==> config.mk <==
export PLATFORM = ihp-sg13g2
export DESIGN_NAME = seg_scan_decoder
export DESIGN_NICKNAME = d
export VERILOG_FILES = /design/src/rtl/seg_scan_decoder.sv
export SDC_FILE = /design/constraint.sdc
export NUM_CORES = 1
export LEC_CHECK = 0
export BUFFER_PORTS_ARGS = -buffer_cell sg13g2_buf_2
export CORE_ASPECT_RATIO = 0.6
export CORE_MARGIN = 35
export CORE_UTILIZATION = 51
export CTS_CLUSTER_SIZE = 6
export DETAILED_ROUTE_END_ITERATION = 6
export PLACE_DENSITY = 0.77
export SLEW_MARGIN = 15
export SYNTH_ARGS = -nofsm -noshare
export SYNTH_HDL_FRONTEND = slang
export SYNTH_SLANG_ARGS = --single-unit
==> constraint.sdc <==
create_clock -name clk -period 1.3 [get_ports clk]
set_input_delay 0.065 -clock clk [delete_from_list [all_inputs] [get_ports clk]]
set_output_delay 0.065 -clock clk [all_outputs]
set_load 0.01 [all_outputs]
==> src/rtl/seg_scan_decoder.sv <==
// -----------------------------------------------------------------------------
// seg_scan_decoder
//
// Receive side of the BCD-to-7-segment display path. Watches a multiplexed,
// active-low 7-segment bus and rebuilds the BCD value of every digit. It is
// used for display loopback checking and for capturing external displays.
// Segment and anode inputs are synchronised. The combined sample must hold
// for STABLE_CYCLES consecutive clocks before the selected digit is captured.
//
// Ports:
//   clk          system clock
//   rst_n        asynchronous active-low reset
//   seg[0:6]     segments a..g, active-low (0 = lit)
//   an           digit selects, active-low, one bit per digit
//   clr          synchronous clear of all captured results
//   bcd_out      digit i at [4i+3:4i]; 4'hF for a blank digit
//   digit_valid  digit i captured since reset/clr
//   blank        digit i last captured as all segments off
//   err          sticky, set when an undecodable pattern is captured
//   frame_done   one-cycle pulse when the last digit completes a full frame
//   err_count    (ERR_COUNT_EN only) saturating count of invalid captures
//
// Build option: define ERR_COUNT_EN to add the err_count[7:0] output.
// -----------------------------------------------------------------------------
module seg_scan_decoder #(
   parameter int NUM_DIGITS    = 4,
   parameter int STABLE_CYCLES = 4
) (
   input  logic                    clk,
   input  logic                    rst_n,
   input  logic [0:6]              seg,
   input  logic [NUM_DIGITS-1:0]   an,
   input  logic                    clr,
   output logic [4*NUM_DIGITS-1:0] bcd_out,
   output logic [NUM_DIGITS-1:0]   digit_valid,
   output logic [NUM_DIGITS-1:0]   blank,
   output logic                    err,
   output logic                    frame_done
`ifdef ERR_COUNT_EN
   ,
   output logic [7:0]              err_count
`endif
);

   // state    | meaning
   // ST_IDLE  | no single digit selected, waiting for exactly one active anode
   // ST_TRACK | counting consecutive identical samples of one selected digit
   // ST_HOLD  | digit captured, waiting for the sample to change
   typedef enum logic [1:0] {
      ST_IDLE,
      ST_TRACK,
      ST_HOLD
   } state_t;

   localparam int         SW        = NUM_DIGITS + 7;
   localparam logic [7:0] STABLE_LP = 8'(STABLE_CYCLES);

   logic [0:6]            r_seg_m, r_seg_s;
   logic [NUM_DIGITS-1:0] r_an_m, r_an_s;

   state_t                r_state, w_state_nxt;
   logic [7:0]            r_cnt, w_cnt_nxt;
   logic [SW-1:0]         r_ref, w_ref_nxt;

   logic [SW-1:0]         w_samp;
   logic [NUM_DIGITS-1:0] w_sel;
   logic                  w_onehot;
   logic                  w_same;
   logic                  w_capture;
   logic [4:0]            w_dec;
   logic                  w_is_blank;

   logic [4*NUM_DIGITS-1:0] r_bcd;
   logic [NUM_DIGITS-1:0]   r_valid;
   logic [NUM_DIGITS-1:0]   r_blank;
   logic                    r_err;
   logic                    r_frame_done;
`ifdef ERR_COUNT_EN
   logic [7:0]              r_err_count;
`endif

   // {ok, value}; ok is low for anything that is not a digit 0..9
   function automatic logic [4:0] f_decode(input logic [0:6] s);
      case (s)
         7'b0000001: f_decode = {1'b1, 4'd0};
         7'b1001111: f_decode = {1'b1, 4'd1};
         7'b0010010: f_decode = {1'b1, 4'd2};
         7'b0000110: f_decode = {1'b1, 4'd3};
         7'b1001100: f_decode = {1'b1, 4'd4};
         7'b0100100: f_decode = {1'b1, 4'd5};
         7'b1100000: f_decode = {1'b1, 4'd6};
         7'b0001111: f_decode = {1'b1, 4'd7};
         7'b0000000: f_decode = {1'b1, 4'd8};
         7'b0001100: f_decode = {1'b1, 4'd9};
         default:    f_decode = 5'b0_0000;
      endcase
   endfunction

   // Synchronisers idle at all-ones so nothing looks selected or lit.
   always_ff @(posedge clk or negedge rst_n) begin
      if (!rst_n) begin
         r_seg_m <= '1;
         r_seg_s <= '1;
         r_an_m  <= '1;
         r_an_s  <= '1;
      end else begin
         r_seg_m <= seg;
         r_seg_s <= r_seg_m;
         r_an_m  <= an;
         r_an_s  <= r_an_m;
      end
   end

   assign w_samp     = {r_an_s, r_seg_s};
   assign w_sel      = ~r_an_s;
   assign w_onehot   = (w_sel != '0) && ((w_sel & (w_sel - NUM_DIGITS'(1))) == '0);
   assign w_same     = (w_samp == r_ref);
   assign w_dec      = f_decode(r_seg_s);
   assign w_is_blank = (r_seg_s == 7'b1111111);

   always_ff @(posedge clk or negedge rst_n) begin
      if (!rst_n) begin
         r_state <= ST_IDLE;
         r_cnt   <= 8'd0;
         r_ref   <= '1;
      end else begin
         r_state <= w_state_nxt;
         r_cnt   <= w_cnt_nxt;
         r_ref   <= w_ref_nxt;
      end
   end

   // Any change of the combined sample restarts tracking (or drops to idle),
   // so a simultaneous anode and segment change counts as a single change.
   always_comb begin
      w_state_nxt = r_state;
      w_cnt_nxt   = r_cnt;
      w_ref_nxt   = r_ref;
      w_capture   = 1'b0;
      if ((r_state == ST_IDLE) || !w_same) begin
         w_ref_nxt = w_samp;
         if (w_onehot) begin
            w_state_nxt = ST_TRACK;
            w_cnt_nxt   = 8'd1;
         end else begin
            w_state_nxt = ST_IDLE;
            w_cnt_nxt   = 8'd0;
         end
      end else if (r_state == ST_TRACK) begin
         w_cnt_nxt = r_cnt + 8'd1;
         if ((r_cnt + 8'd1) == STABLE_LP) begin
            w_capture   = 1'b1;
            w_state_nxt = ST_HOLD;
         end
      end
   end

   always_ff @(posedge clk or negedge rst_n) begin
      if (!rst_n) begin
         r_bcd        <= '0;
         r_valid      <= '0;
         r_blank      <= '0;
         r_err        <= 1'b0;
         r_frame_done <= 1'b0;
`ifdef ERR_COUNT_EN
         r_err_count  <= 8'd0;
`endif
      end else if (clr) begin
         r_bcd        <= '0;
         r_valid      <= '0;
         r_blank      <= '0;
         r_err        <= 1'b0;
         r_frame_done <= 1'b0;
`ifdef ERR_COUNT_EN
         r_err_count  <= 8'd0;
`endif
      end else begin
         r_frame_done <= 1'b0;
         if (w_capture) begin
            if (w_dec[4] || w_is_blank) begin
               for (int i = 0; i < NUM_DIGITS; i++) begin
                  if (w_sel[i]) begin
                     r_bcd[4*i +: 4] <= w_is_blank ? 4'hF : w_dec[3:0];
                     r_valid[i]      <= 1'b1;
                     r_blank[i]      <= w_is_blank;
                  end
               end
               r_frame_done <= w_sel[NUM_DIGITS-1] && ((r_valid | w_sel) == '1);
            end else begin
               r_err <= 1'b1;
`ifdef ERR_COUNT_EN
               if (r_err_count != 8'hFF) begin
                  r_err_count <= r_err_count + 8'd1;
               end
`endif
            end
         end
      end
   end

   assign bcd_out     = r_bcd;
   assign digit_valid = r_valid;
   assign blank       = r_blank;
   assign err         = r_err;
   assign frame_done  = r_frame_done;
`ifdef ERR_COUNT_EN
   assign err_count   = r_err_count;
`endif

endmodule
## After elaboration in Yosys (flattened, before gate mapping)

Cells that the tools add are included.

| word-level totals | value |
|---|---|
| input bits | 14 |
| word-level logic and storage cells | 103 |
| register bits | 69 |
| output and inout port bits | 26 |

| operators by class | value |
|---|---|
| equality and inequality tests | 15 |
| multiplexer cells | 39 |
| add/sub/neg operators | 2 |
| reductions and logical operators | 23 |
| bitwise gates (word level) | 3 |

Operators by type and width:

| operator | number |
|---|---|
| $pmux 5 s10 | 1 |
| $mux 16 | 3 |
| $mux 4 | 11 |
| $eq 7x7->1 const B | 4 |
| $mux 1 | 19 |
| $mux 8 | 2 |
| $reduce_bool 2->1 | 8 |
| $eq 7x4->1 const B | 2 |
| $reduce_and 3->1 | 4 |
| $eq 11x11->1 | 1 |
| $add 8x1->8 const B | 1 |
| $eq 8x3->1 const B | 1 |
| $eq 7x1->1 const B | 1 |
| $eq 7x3->1 const B | 1 |
| $eq 7x5->1 const B | 1 |
| $eq 7x6->1 const B | 1 |
| $logic_not 7->1 | 1 |
| $mux 2 | 3 |
| $and 4x4->4 | 1 |
| $eq 4x4->1 const B | 1 |
| $logic_not 4->1 | 1 |
| $not 4->4 | 1 |
| $or 4x4->4 | 1 |
| $reduce_and 2->1 | 2 |
| 8 further kinds | 10 |

## Longest topological paths before layout

Gate-level depths: netlist (run 1).

| depth | value |
|---|---|
| word-level depth | 7 |
| gate-level depth with buffers | 9 |
| gate-level depth less buffers | 6 |

## Least setup slack after synthesis (run 1)

OpenSTA, ideal clock, no wires.

| timing path | value |
|---|---|
| kind | flip-flop to flip-flop |
| from | reg r_seg_s[3] (netlist bit) |
| to | reg r_blank[3], in the netlist blank[3] |
| cell stages (with the launch flop) | 10 |
| data arrival time | 1.192 ns |
| library setup time | 0.118 ns |
| clock period less this slack | 1.310 ns |
| required time | 1.182 ns |
| slack | -0.010 ns |
| path buffers | 3 |
| cells stage by stage | dfrbpq_1 -> buf_8 -> nor4_2 -> nand3b_1 -> o21ai_1 -> or3_1 -> buf_8 -> buf_16 -> nand3_1 -> mux2_1 |

| on the way | value |
|---|---|
| cells in the longest elaborated chain, start to end | 6 |
| elaborated cells between the ends (all ways) | 24 |
| classes of those cells | 11 x eq/ne; 6 x mux; 7 x reduce/logical |

RTL lines:

| element | line | text |
|---|---|---|
| start: declaration | 58 | `logic [0:6] r_seg_m, r_seg_s;` |
| start signal: assignment | 108 | `r_seg_s <= r_seg_m;` |
| branches (longest 6 deep; another with $pmux 5 s10) | -- |  |
| end signal: indexed assignment | 185 | `r_blank[i] <= w_is_blank;` |
| end: declaration | 75 | `logic [NUM_DIGITS-1:0] r_blank;` |

Several ways; the timed one is not identified. The select of a mux whose other input is x is not followed.
A chain may end at the register's enable or synchronous reset.

## Worst setup path after layout (run 1)

| timing path | value |
|---|---|
| from | reg r_an_s[2] |
| to | reg r_bcd[10], in the netlist bcd_out[10] |

| on the way | value |
|---|---|
| cells in the longest elaborated chain, start to end | 6 |
| elaborated cells between the ends (all ways) | 8 |
| classes of those cells | 1 x eq/ne; 1 x mux; 1 x bitwise; 5 x reduce/logical |

RTL lines:

| element | line | text |
|---|---|---|
| start: declaration | 59 | `logic [NUM_DIGITS-1:0] r_an_m, r_an_s;` |
| start signal: assignment | 110 | `r_an_s <= r_an_m;` |
| $eq 11x11->1 | 117 | `assign w_same = (w_samp == r_ref);` |
| $logic_not 1->1 | 140 | `if ((r_state == ST_IDLE) \|\| !w_same) begin` |
| $logic_or 1x1->1 | 140 |  |
| $mux 1 | 140 |  |
| $reduce_bool 2->1 (no source line) | -- |  |
| $reduce_and 3->1 (no source line) * | -- |  |
| end signal: indexed assignment | 183 | `r_bcd[4*i +: 4] <= w_is_blank ? 4'hF : w_dec[3:0];` |
| end: declaration | 73 | `logic [4*NUM_DIGITS-1:0] r_bcd;` |

Every way passes the cells marked *; elsewhere a longest branch is shown, timed or not.

==> results of run 1 <==
-- what timing repair did --
item                                    4_1_cts  5_1_grt
hold endpoints to repair                     16        0
hold buffers                                 13        0
setup buffers                                 7        4
gates resized for setup                      23       12
pin swaps                                    21        9
endpoints found under the setup margin       26       29
-- worst max path at each step --
stage	startpoint	endpoint	depth (start not counted)
finish	r_an_s[2]$_DFF_PN1_	bcd_out[10]$_DFFE_PN0P_	8
global route	r_seg_s[1]$_DFF_PN1_	bcd_out[10]$_DFFE_PN0P_	8
CTS	r_ref[9]$_DFFE_PN1P_	bcd_out[12]$_DFFE_PN0P_	8
detailed placement	r_seg_s[3]$_DFF_PN1_	bcd_out[7]$_DFFE_PN0P_	8
global placement	r_seg_s[5]$_DFF_PN1_	blank[2]$_DFFE_PN0P_	8
floorplan	r_seg_s[6]$_DFF_PN1_	blank[3]$_DFFE_PN0P_	8
-- layout make-up --
cell class | count | area [um^2] | area share
clock buffer | 17 | 392 | 0.0559
clock inverter | 11 | 59.9 | 0.00855
inverter | 20 | 109 | 0.0155
multi-input combinational | 169 | 1890 | 0.269
sequential | 69 | 3390 | 0.484
timing repair buffer | 115 | 1160 | 0.166
-- report_power, final --
part | total (mW) | switching (mW) | internal, mW
Sequential | 2.92 | 0.0203 | 2.90
Combinational | 0.233 | 0.118 | 0.116
Clock | 1.53 | 0.580 | 0.951
Total | 4.69 | 0.718 | 3.97
-- critical path, delay by kind of cell (launching register included) --
family          cells  cell delay (ns)
compound gates      1             0.10
buf+inv             2             0.25
flops               1             0.19
xor+xnor            1             0.09
simple gates        4             0.68
-- Yosys cell counts --
| master | n |
|---|---|
| buf_2 | 2 |
| nand3b_1 | 4 |
| nor2b_1 | 12 |
| inv_1 | 20 |
| or3_1 | 2 |
| xnor2_1 | 17 |
| xor2_1 | 5 |
| or2_1 | 3 |
| nand4_1 | 5 |
| nand2_1 | 7 |
| nor3_2 | 1 |
| buf_16 | 1 |
| a21oi_1 | 24 |
| buf_1 | 14 |
| buf_4 | 2 |
| o21ai_1 | 21 |
| a22oi_1 | 2 |
| dfrbpq_1 | 69 |
| nor2_1 | 6 |
| mux2_1 | 12 |
| and3_1 | 2 |
| nand2b_1 | 2 |
| nor4_1 | 2 |
| and2_1 | 10 |
| nand3_1 | 22 |
| and4_1 | 4 |
| nor3_1 | 4 |
| buf_8 | 4 |
| nor4_2 | 2 |
-- state kept, by name, summed over array words and instances, names as in the netlist --
register and cells:
frame_done 1, r_seg_s 7, digit_valid 4, r_seg_m 7, bcd_out 16, r_cnt 8, r_an_m 4, r_ref 11
r_state 2, err 1, r_an_s 4, blank 4
-- logic make-up (layout without fill, tap and decap cells) --
kind of cell,after synthesis,in the layout
and+or+nand+nor,88,88
muxes,12,12
DFF,69,69
AOI/OAI and AO/OA,47,47
buffers and inverters,43,163
xor gates and xnor gates,22,22
-- per-layer routing --
layer | global-route usage | up-vias | part of all wire
Metal4 | 0 | 0 | 0.016
Metal1 | - | 1234 | -
Metal3 | 0.0825 | 35 | 0.50
Metal5 | 0 | - | 0
Metal2 | 0.0947 | 1067 | 0.48
-- stage by stage --
stage                     setup TNS [ns]  setup WS [ns]  utilization
after floorplan                        0        0.00175            -
after global placement            -0.983        -0.0670        0.599
after detailed placement           -1.41        -0.0864        0.600
after CTS                         -0.603        -0.0605        0.677
after global routing               -3.07         -0.150        0.685
final                              -1.78         -0.124        0.685
==> impl_metrics.toml, run 1 <==
[clock_tree]
htree_levels = 4
numCtsBuffers = 17
clkLatencyLatePin_ns = 0.33
cts_tree = "done"
cts_root_buf = "buf_4"
path_clk_slew_ns = 0.03
clockBufferDepth = 2
cts_sinks = 69

[layout]
final_cells = 401
fin_area_um2 = 7010
final_cell_mix = "dfrbpq_1, buf_2, buf_1"
area.growth.synth_to_final_pct = 24.7
drive_above_1_share = 0.252
finalNetCount = 406
final_common_cell = "dfrbpq_1"
n_fill_cell = 459
antenna_cells_inserted = 0

[synthesis]
seq_area_frac_synth = 0.602
synth-seq-cells = 69
ys_types = 29
synth.avg_cell_area_um2 = 20.0
synth_nets = 295
synth.top_cell.area_share = 0.602
synth_mux_area_frac = 0.0388
synth_compound_area_frac = 0.0766
yosys.area_share.simple = 0.155
ys_top_cells_by_area = "dfrbpq_1, xnor2_1, a21oi_1, mux2_1, nand3_1"
synth.cell_area_um2 = 5620
yosysTopAreaCell = "dfrbpq_1"
synthXorXnorAreaFrac = 0.0569
synth_comb_area_leader = "simple AND/OR/NAND/NOR gates"
yosysWarnings = 1
syn_inst = 281

[sta]
rsz0062_at_grt = "true"
final_max_slew_viol_count = 0
period_share = 1.10
skew_ns = 0.00330
tightest_slew_ns = 0.241
slew_headroom = 0.904
clock.fmax_ghz = 0.702
fin_ws_ns = -0.124
drv_fanout = 1
finalHoldViolCount = 0
setup_violations = 26
final.min_clock_period_ns = 1.42
holdWs_ns = 0.193

[drt]
wl_metal4_um = 168
wl_per_cell_um = 25.8
drcViolationCount = 0
wirelength_um = 10300
ant_nets = 0
wl_metal2_um = 4950
via_count = 2336
firstDrtPassIters = 4
via_per_inst = 5.83
wl_metal3_um = 5210
drt_iter0_drc = 94

[critical_path]
arrival_ns = 1.62
critPathKind = "register to register"
crit_top_cell = "buf_2"
rr_endpoint = "bcd_out[10]$_DFFE_PN0P_"
ff2ff_path_depth = 8
path_max_fanout = 6
rr_startpoint = "r_an_s[2]$_DFF_PN1_"
critPathRequiredTime_ns = 1.50
start_kind = "register"
crit_path_max_incr_delay_ns = 0.22
crit_chain = "xnor2_1 > nand4_1 > nor4_2 > buf_2 > and4_1 > buf_2 > nand3_1 > a21oi_1"
slowest_stage = "nand4_1"
rrSetupSlack_ns = -0.12
end_kind = "register"

[global_route]
grt_max_degree = 17
grt_pass1_vias = 2430
antenna_found_initial = 0
grt_usage = 0.0441
globalRouteOverflowTotal = 0
grt_pass1_wl_um = 15700

[placement]
post-dp-hpwl_um = 7700
dpl.cell_count = 350
io_buffers = 39
post_dp_cell_area_um2 = 6140
place.gp.congestion = 0.496

[floorplanning]
die_y_um = 151
core_region_area_um2 = 10200
taps = 0
start_util = 0.549
fp-row-count = 20
die_w_um = 205
die_area_um2 = 31100
ioPinCount = 40

[hold_path]
holdPathEnd = "r_seg_s[0]$_DFF_PN1_"
hold_depth = 0
worstHoldStart = "r_seg_m[0]$_DFF_PN1_"
hold_path_class = "register to register"

[power_and_ir_drop]
powerDensity_nw_per_um2 = 669
leakagePower_nw = 257
ir_worst_vdd_v = 0.00489
power_mw = 4.69

[job]
drv_cap = 0

[run_status]
outcome = "complete, but fails checks"
violations = "max-fanout violations, negative setup slack"
(Power assumes the default switching activity.)
==> run 2, diff against run 1 <==
--- a/config.mk
+++ b/config.mk
@@ -12,6 +12,8 @@
 export CTS_CLUSTER_SIZE = 6
 export DETAILED_ROUTE_END_ITERATION = 6
 export PLACE_DENSITY = 0.77
+export SETUP_SLACK_MARGIN = 0.02
+export SKIP_LAST_GASP = 1
 export SLEW_MARGIN = 15
 export SYNTH_ARGS = -nofsm -noshare
 export SYNTH_HDL_FRONTEND = slang
==> constraint.sdc (replaced) <==
create_clock -name clk -period 1.15 [get_ports clk]
set_input_delay 0.0575 -clock clk [delete_from_list [all_inputs] [get_ports clk]]
set_output_delay 0.0575 -clock clk [all_outputs]
set_load 0.01 [all_outputs]
==> run 2 against run 1 <==
  * The run still ends with max-fanout violations, negative setup slack unresolved
  * Global-route usage increased by 0.47 points
  * Register-to-register slack worse by 0.10 ns
  * First-iteration DRC count rose by 6.4%
  * Flip-flop and latch count stayed put
  * Hold slack worse by 0.15 ns
  * Worst setup slack got worse by 0.10 ns
  * Via count rose by 4.0%
  * Core utilization up 1.5 points
  * Wire length is 7.7% higher
  * Die area is the same
  * Sequential share of layout area shrank 1.0 points
  * Critical path type unchanged
==> impl_metrics.toml, run 2 (synthesis results as in run 1) <==
[critical_path]
arrival_ns = 1.60
slowest_stage = "dfrbpq_1"
ff2ff_path_depth = 7
rr_startpoint = "r_ref[5]$_DFFE_PN1P_"
rr_endpoint = "blank[2]$_DFFE_PN0P_"
critPathRequiredTime_ns = 1.37
crit_chain = "xnor2_1 > nand4_1 > nor4_2 > buf_2 > and2_2 > nand3_1 > mux2_1"
path_max_fanout = 8
critPathKind = "register to register"
end_kind = "register"
start_kind = "register"
crit_path_max_incr_delay_ns = 0.19
rrSetupSlack_ns = -0.23

[sta]
slew_headroom = 0.886
final_max_slew_viol_count = 0
drv_fanout = 1
finalHoldViolCount = 0
final.min_clock_period_ns = 1.38
setup_violations = 33
clock.fmax_ghz = 0.727
skew_ns = 0.00410
rsz0062_at_grt = "true"
tightest_slew_ns = 0.286
fin_ws_ns = -0.226
period_share = 1.20

[clock_tree]
clockBufferDepth = 2
htree_levels = 4
clkLatencyLatePin_ns = 0.34
cts_root_buf = "buf_4"
cts_tree = "done"
cts_sinks = 69
path_clk_slew_ns = 0.03
numCtsBuffers = 17

[placement]
post_dp_cell_area_um2 = 6380
pre_cts_ws_ns = -0.202
dpl.cell_count = 376
place.gp.congestion = 0.503
io_buffers = 39
post-dp-hpwl_um = 8270

[hold_path]
hold_path_class = "input pin to register"
worstHoldStart = "clr"
hold_depth = 3
holdPathEnd = "blank[1]$_DFFE_PN0P_"

[floorplanning]
core_region_area_um2 = 10200
die_area_um2 = 31100
taps = 0
ioPinCount = 40
fp-row-count = 20
die_y_um = 151
die_w_um = 205
start_util = 0.549

[power_and_ir_drop]
ir_worst_vdd_v = 0.00557
power_frac_seq = 0.612
power_mw = 5.40
switching_share = 0.162
p_clk_frac = 0.338
p_comb_frac = 0.050
leakagePower_nw = 247
cellInternalPower_mw = 4.52
powerDensity_nw_per_um2 = 754
p_switching_uw = 875

[layout]
area.growth.synth_to_final_pct = 27.6
final_cell_mix = "buf_1, dfrbpq_1, buf_2"
n_fill_cell = 452
largest_reg_flops = 16
finalNetCount = 425
final_util = 0.700
drive_above_1_share = 0.245
antenna_cells_inserted = 0
fin_area_um2 = 7160
final_cells = 424
final_common_cell = "buf_1"

[global_route]
grt_pass1_wl_um = 17200
grt_max_degree = 17
globalRouteOverflowTotal = 0
antenna_found_initial = 0
grt_usage = 0.0488
grt_pass1_vias = 2612

[drt]
drcViolationCount = 0
ant_nets = 0
wl_per_cell_um = 26.2
via_per_inst = 5.73
via_count = 2429
drt_iter0_drc = 100
wirelength_um = 11100
firstDrtPassIters = 4

[job]
drv_cap = 0

[run_status]
violations = "max-fanout violations, negative setup slack"
outcome = "complete, but fails checks"
## run 2: per-layer routing
layer	track usage	part of all wire	wire, um	up-vias
Metal3	0.0896	0.49	5430	56
Metal1	-	-	-	1272
Metal2	0.107	0.49	5490	1101
Metal4	0.000408	0.018	202	0
Metal5	0	0	0	-
## run 2: power by group through the flow
stage / registers, mW / logic, mW / clock network, mW
floorplan: 3.33 / 0.131 / 0
global placement: 3.33 / 0.230 / 0
detailed placement: 3.33 / 0.235 / 0
CTS: 3.30 / 0.267 / 1.85
global route: 3.31 / 0.291 / 1.94
finish: 3.30 / 0.271 / 1.83
## run 2: layout make-up
| type | instances | area [um^2] | share of cell area |
|---|---|---|---|
| inverter | 20 | 109 | 0.0152 |
| multi-input combinational | 169 | 1910 | 0.266 |
| sequential | 69 | 3400 | 0.474 |
| clock inverter | 11 | 59.9 | 0.00836 |
| clock buffer | 21 | 421 | 0.0588 |
| timing repair buffer | 134 | 1270 | 0.178 |
## run 2: per-stage QoR
stage	setup TNS, ns	hold WS [ns]
3_3_place_gp	-3.72	0.166
4_1_cts	-4.40	0.0306
5_1_grt	-8.07	0.0417
3_5_place_dp	-4.81	0.167
6_report	-4.45	0.0457
2_1_floorplan	-1.36	0.108
## run 2: how the worst max path moves through the flow
| stage | endpoint | from | depth (start not counted) |
|---|---|---|---|
| finish | blank[2]$_DFFE_PN0P_ | r_ref[5]$_DFFE_PN1P_ | 7 |
| global route | digit_valid[1]$_DFFE_PN0P_ | r_seg_s[4]$_DFF_PN1_ | 8 |
| CTS | blank[2]$_DFFE_PN0P_ | r_ref[8]$_DFFE_PN1P_ | 7 |
| detailed placement | blank[2]$_DFFE_PN0P_ | r_seg_s[3]$_DFF_PN1_ | 8 |
| global placement | bcd_out[10]$_DFFE_PN0P_ | r_an_s[1]$_DFF_PN1_ | 8 |
| floorplan | blank[3]$_DFFE_PN0P_ | r_seg_s[6]$_DFF_PN1_ | 8 |
## run 2: worst max-delay path: cells and delay by family (launching register included)
kind / cells / cell delay, ns
AND/OR/NAND/NOR: 4 / 0.64
XOR/XNOR: 1 / 0.11
multiplexers: 1 / 0.17
flip-flops: 1 / 0.19
buffers and inverters: 1 / 0.15
## run 2: repair_timing
action | in CTS | in global routing
pin swaps | 14 | 7
hold endpoints to repair | 14 | 0
hold buffers | 12 | 0
cloned | 0 | 0
setup endpoints to repair | 35 | 36
setup buffers | 6 | 1
gates resized for setup | 15 | 7
==> run 3, diff against run 2 <==
--- a/config.mk
+++ b/config.mk
@@ -11,7 +11,9 @@
 export CORE_UTILIZATION = 51
 export CTS_CLUSTER_SIZE = 6
 export DETAILED_ROUTE_END_ITERATION = 6
+export HOLD_SLACK_MARGIN = 0.05
 export PLACE_DENSITY = 0.77
+export REMOVE_ABC_BUFFERS = 1
 export SETUP_SLACK_MARGIN = 0.02
 export SKIP_LAST_GASP = 1
 export SLEW_MARGIN = 15
==> run 3 against run 2 <==
  * The run still ends with max-fanout violations, negative setup slack unresolved
  * Core utilization increased by 4.3 points
  * Critical endpoint is now bcd_out[8]$_DFFE_PN0P_
  * Hold slack improved by 0.060 ns
  * Clock skew increased by 0.0017 ns
  * Final cell count increased by 3.5%
  * Final area grew 6.1%
  * Clock power decreased by 4%
  * Critical path depth increased by 2
  * Fmax shrank 1.0%
  * Power down 0.55%
  * Clock-buffer cell count decreased by 4
  * Wire length rose by 4.8%
  * Sequential share of layout area is 2.8 points lower
==> impl_metrics.toml, run 3 (synthesis results as in run 1) <==
[placement]
place.gp.congestion = 0.497
post_dp_cell_area_um2 = 6320
pre_cts_ws_ns = -0.240
dpl.cell_count = 377
post-dp-hpwl_um = 8230
io_buffers = 39

[sta]
fin_ws_ns = -0.241
final_max_slew_viol_count = 0
holdWs_ns = 0.106
setup_violations = 34
period_share = 1.21
drv_fanout = 1
slew_headroom = 0.909
tightest_slew_ns = 0.227
finalHoldViolCount = 0
finalSetupTns_ns = -6.08
skew_ns = 0.00585
clock.fmax_ghz = 0.719
final.min_clock_period_ns = 1.39
rsz0062_at_grt = "true"

[run_status]
outcome = "complete, but fails checks"
violations = "max-fanout violations, negative setup slack"

[layout]
antenna_cells_inserted = 0
area.growth.synth_to_final_pct = 35.3
final_cells = 439
drive_above_1_share = 0.276
final_cell_mix = "buf_1, dfrbpq_1, buf_2"
finalNetCount = 444
final_util = 0.743
final_common_cell = "buf_1"
n_fill_cell = 417
fin_area_um2 = 7600
largest_reg_flops = 16

[power_and_ir_drop]
leakagePower_nw = 233
ir_worst_vdd_v = 0.00944
powerDensity_nw_per_um2 = 707
power_mw = 5.37

[critical_path]
critPathKind = "register to register"
critPathRequiredTime_ns = 1.35
start_kind = "register"
arrival_ns = 1.60
path_max_fanout = 6
end_kind = "register"

[drt]
firstDrtPassIters = 4
wl_per_cell_um = 26.6
via_count = 2492
drt_iter0_drc = 99
drcViolationCount = 0
wirelength_um = 11700
via_per_inst = 5.68
ant_nets = 0

[clock_tree]
cts_sinks = 69
htree_levels = 4
clkLatencyLatePin_ns = 0.33
cts_tree = "done"
clockBufferDepth = 2
numCtsBuffers = 17
path_clk_slew_ns = 0.03
cts_root_buf = "buf_4"

[global_route]
grt_usage = 0.0481
antenna_found_initial = 0
grt_max_degree = 17
grt_pass1_wl_um = 17000
globalRouteOverflowTotal = 0
grt_pass1_vias = 2621

[floorplanning]
die_w_um = 205
taps = 0
die_area_um2 = 31100
die_y_um = 151
start_util = 0.549
ioPinCount = 40
fp-row-count = 20
core_region_area_um2 = 10200

[hold_path]
hold_path_class = "input pin to register"

[job]
drv_cap = 0
## run 3: cell types whose count changed in the layout (fill, tap and decap cells not counted), moves of 2 or more
cell / delta
nor2b_2: +4
dfrbpq_1: +3
a21oi_1: -2
dlygate4sd3_1: +3
a21oi_2: +2
buf_16: +3
buf_8: +9
dfrbpq_2: -3
nor2b_1: -4
## run 3: what timing repair did
item | CTS | global route
setup endpoints to repair | 34 | 36
hold endpoints to repair | 18 | 0
hold buffers | 15 | 0
setup buffers | 12 | 11
pin swaps | 31 | 26
gates resized for setup | 42 | 29
## run 3: worst max-delay path: stages, from the launching register on
cell and delay, ns:
dfrbpq_2 0.20, xnor2_1 0.12, nand4_1 0.16, nor4_2 0.11, buf_2 0.15, buf_8 0.10
nand3_1 0.14, buf_1 0.12, o21ai_1 0.09, a21oi_1 0.07
## run 3: power by group
part,internal [mW],total (mW),switching (mW)
registers,3.28,3.30,0.0221
clock network,1.08,1.75,0.678
logic,0.164,0.316,0.152
total,4.52,5.37,0.852
## run 3: metal layers
layer	global-route usage	up-vias	routed length [um]
Metal1	-	1315	-
Metal4	0	0	283
Metal5	0	-	0
Metal3	0.0950	47	5880
Metal2	0.0971	1130	5500
## run 3: path summary, 6_finish.rpt
check / startpoint / to / slack, ns / depth (start not counted)
min in group asynchronous: rst_n / digit_valid[1]$_DFFE_PN0P_ / 0.31 / 2
max in group asynchronous: rst_n / bcd_out[7]$_DFFE_PN0P_ / 0.42 / 4
setup reg to reg: r_seg_s[2]$_DFF_PN1_ / bcd_out[8]$_DFFE_PN0P_ / -0.24 / 9
hold reg to reg: r_seg_m[4]$_DFF_PN1_ / r_seg_s[4]$_DFF_PN1_ / 0.19 / 0
hold / removal: clr / bcd_out[6]$_DFFE_PN0P_ / 0.11 / 3
setup / recovery: r_seg_s[2]$_DFF_PN1_ / bcd_out[8]$_DFFE_PN0P_ / -0.24 / 9
## run 3: area by class of cell
cell class / instances / area (um^2) / area share
Timing Repair Buffer: 153 / 1700 / 0.223
Inverter: 20 / 109 / 0.0143
Clock buffer: 17 / 392 / 0.0516
Multi-Input combinational cell: 169 / 1950 / 0.256
Sequential cell: 69 / 3390 / 0.446
Clock inverter: 11 / 59.9 / 0.00788
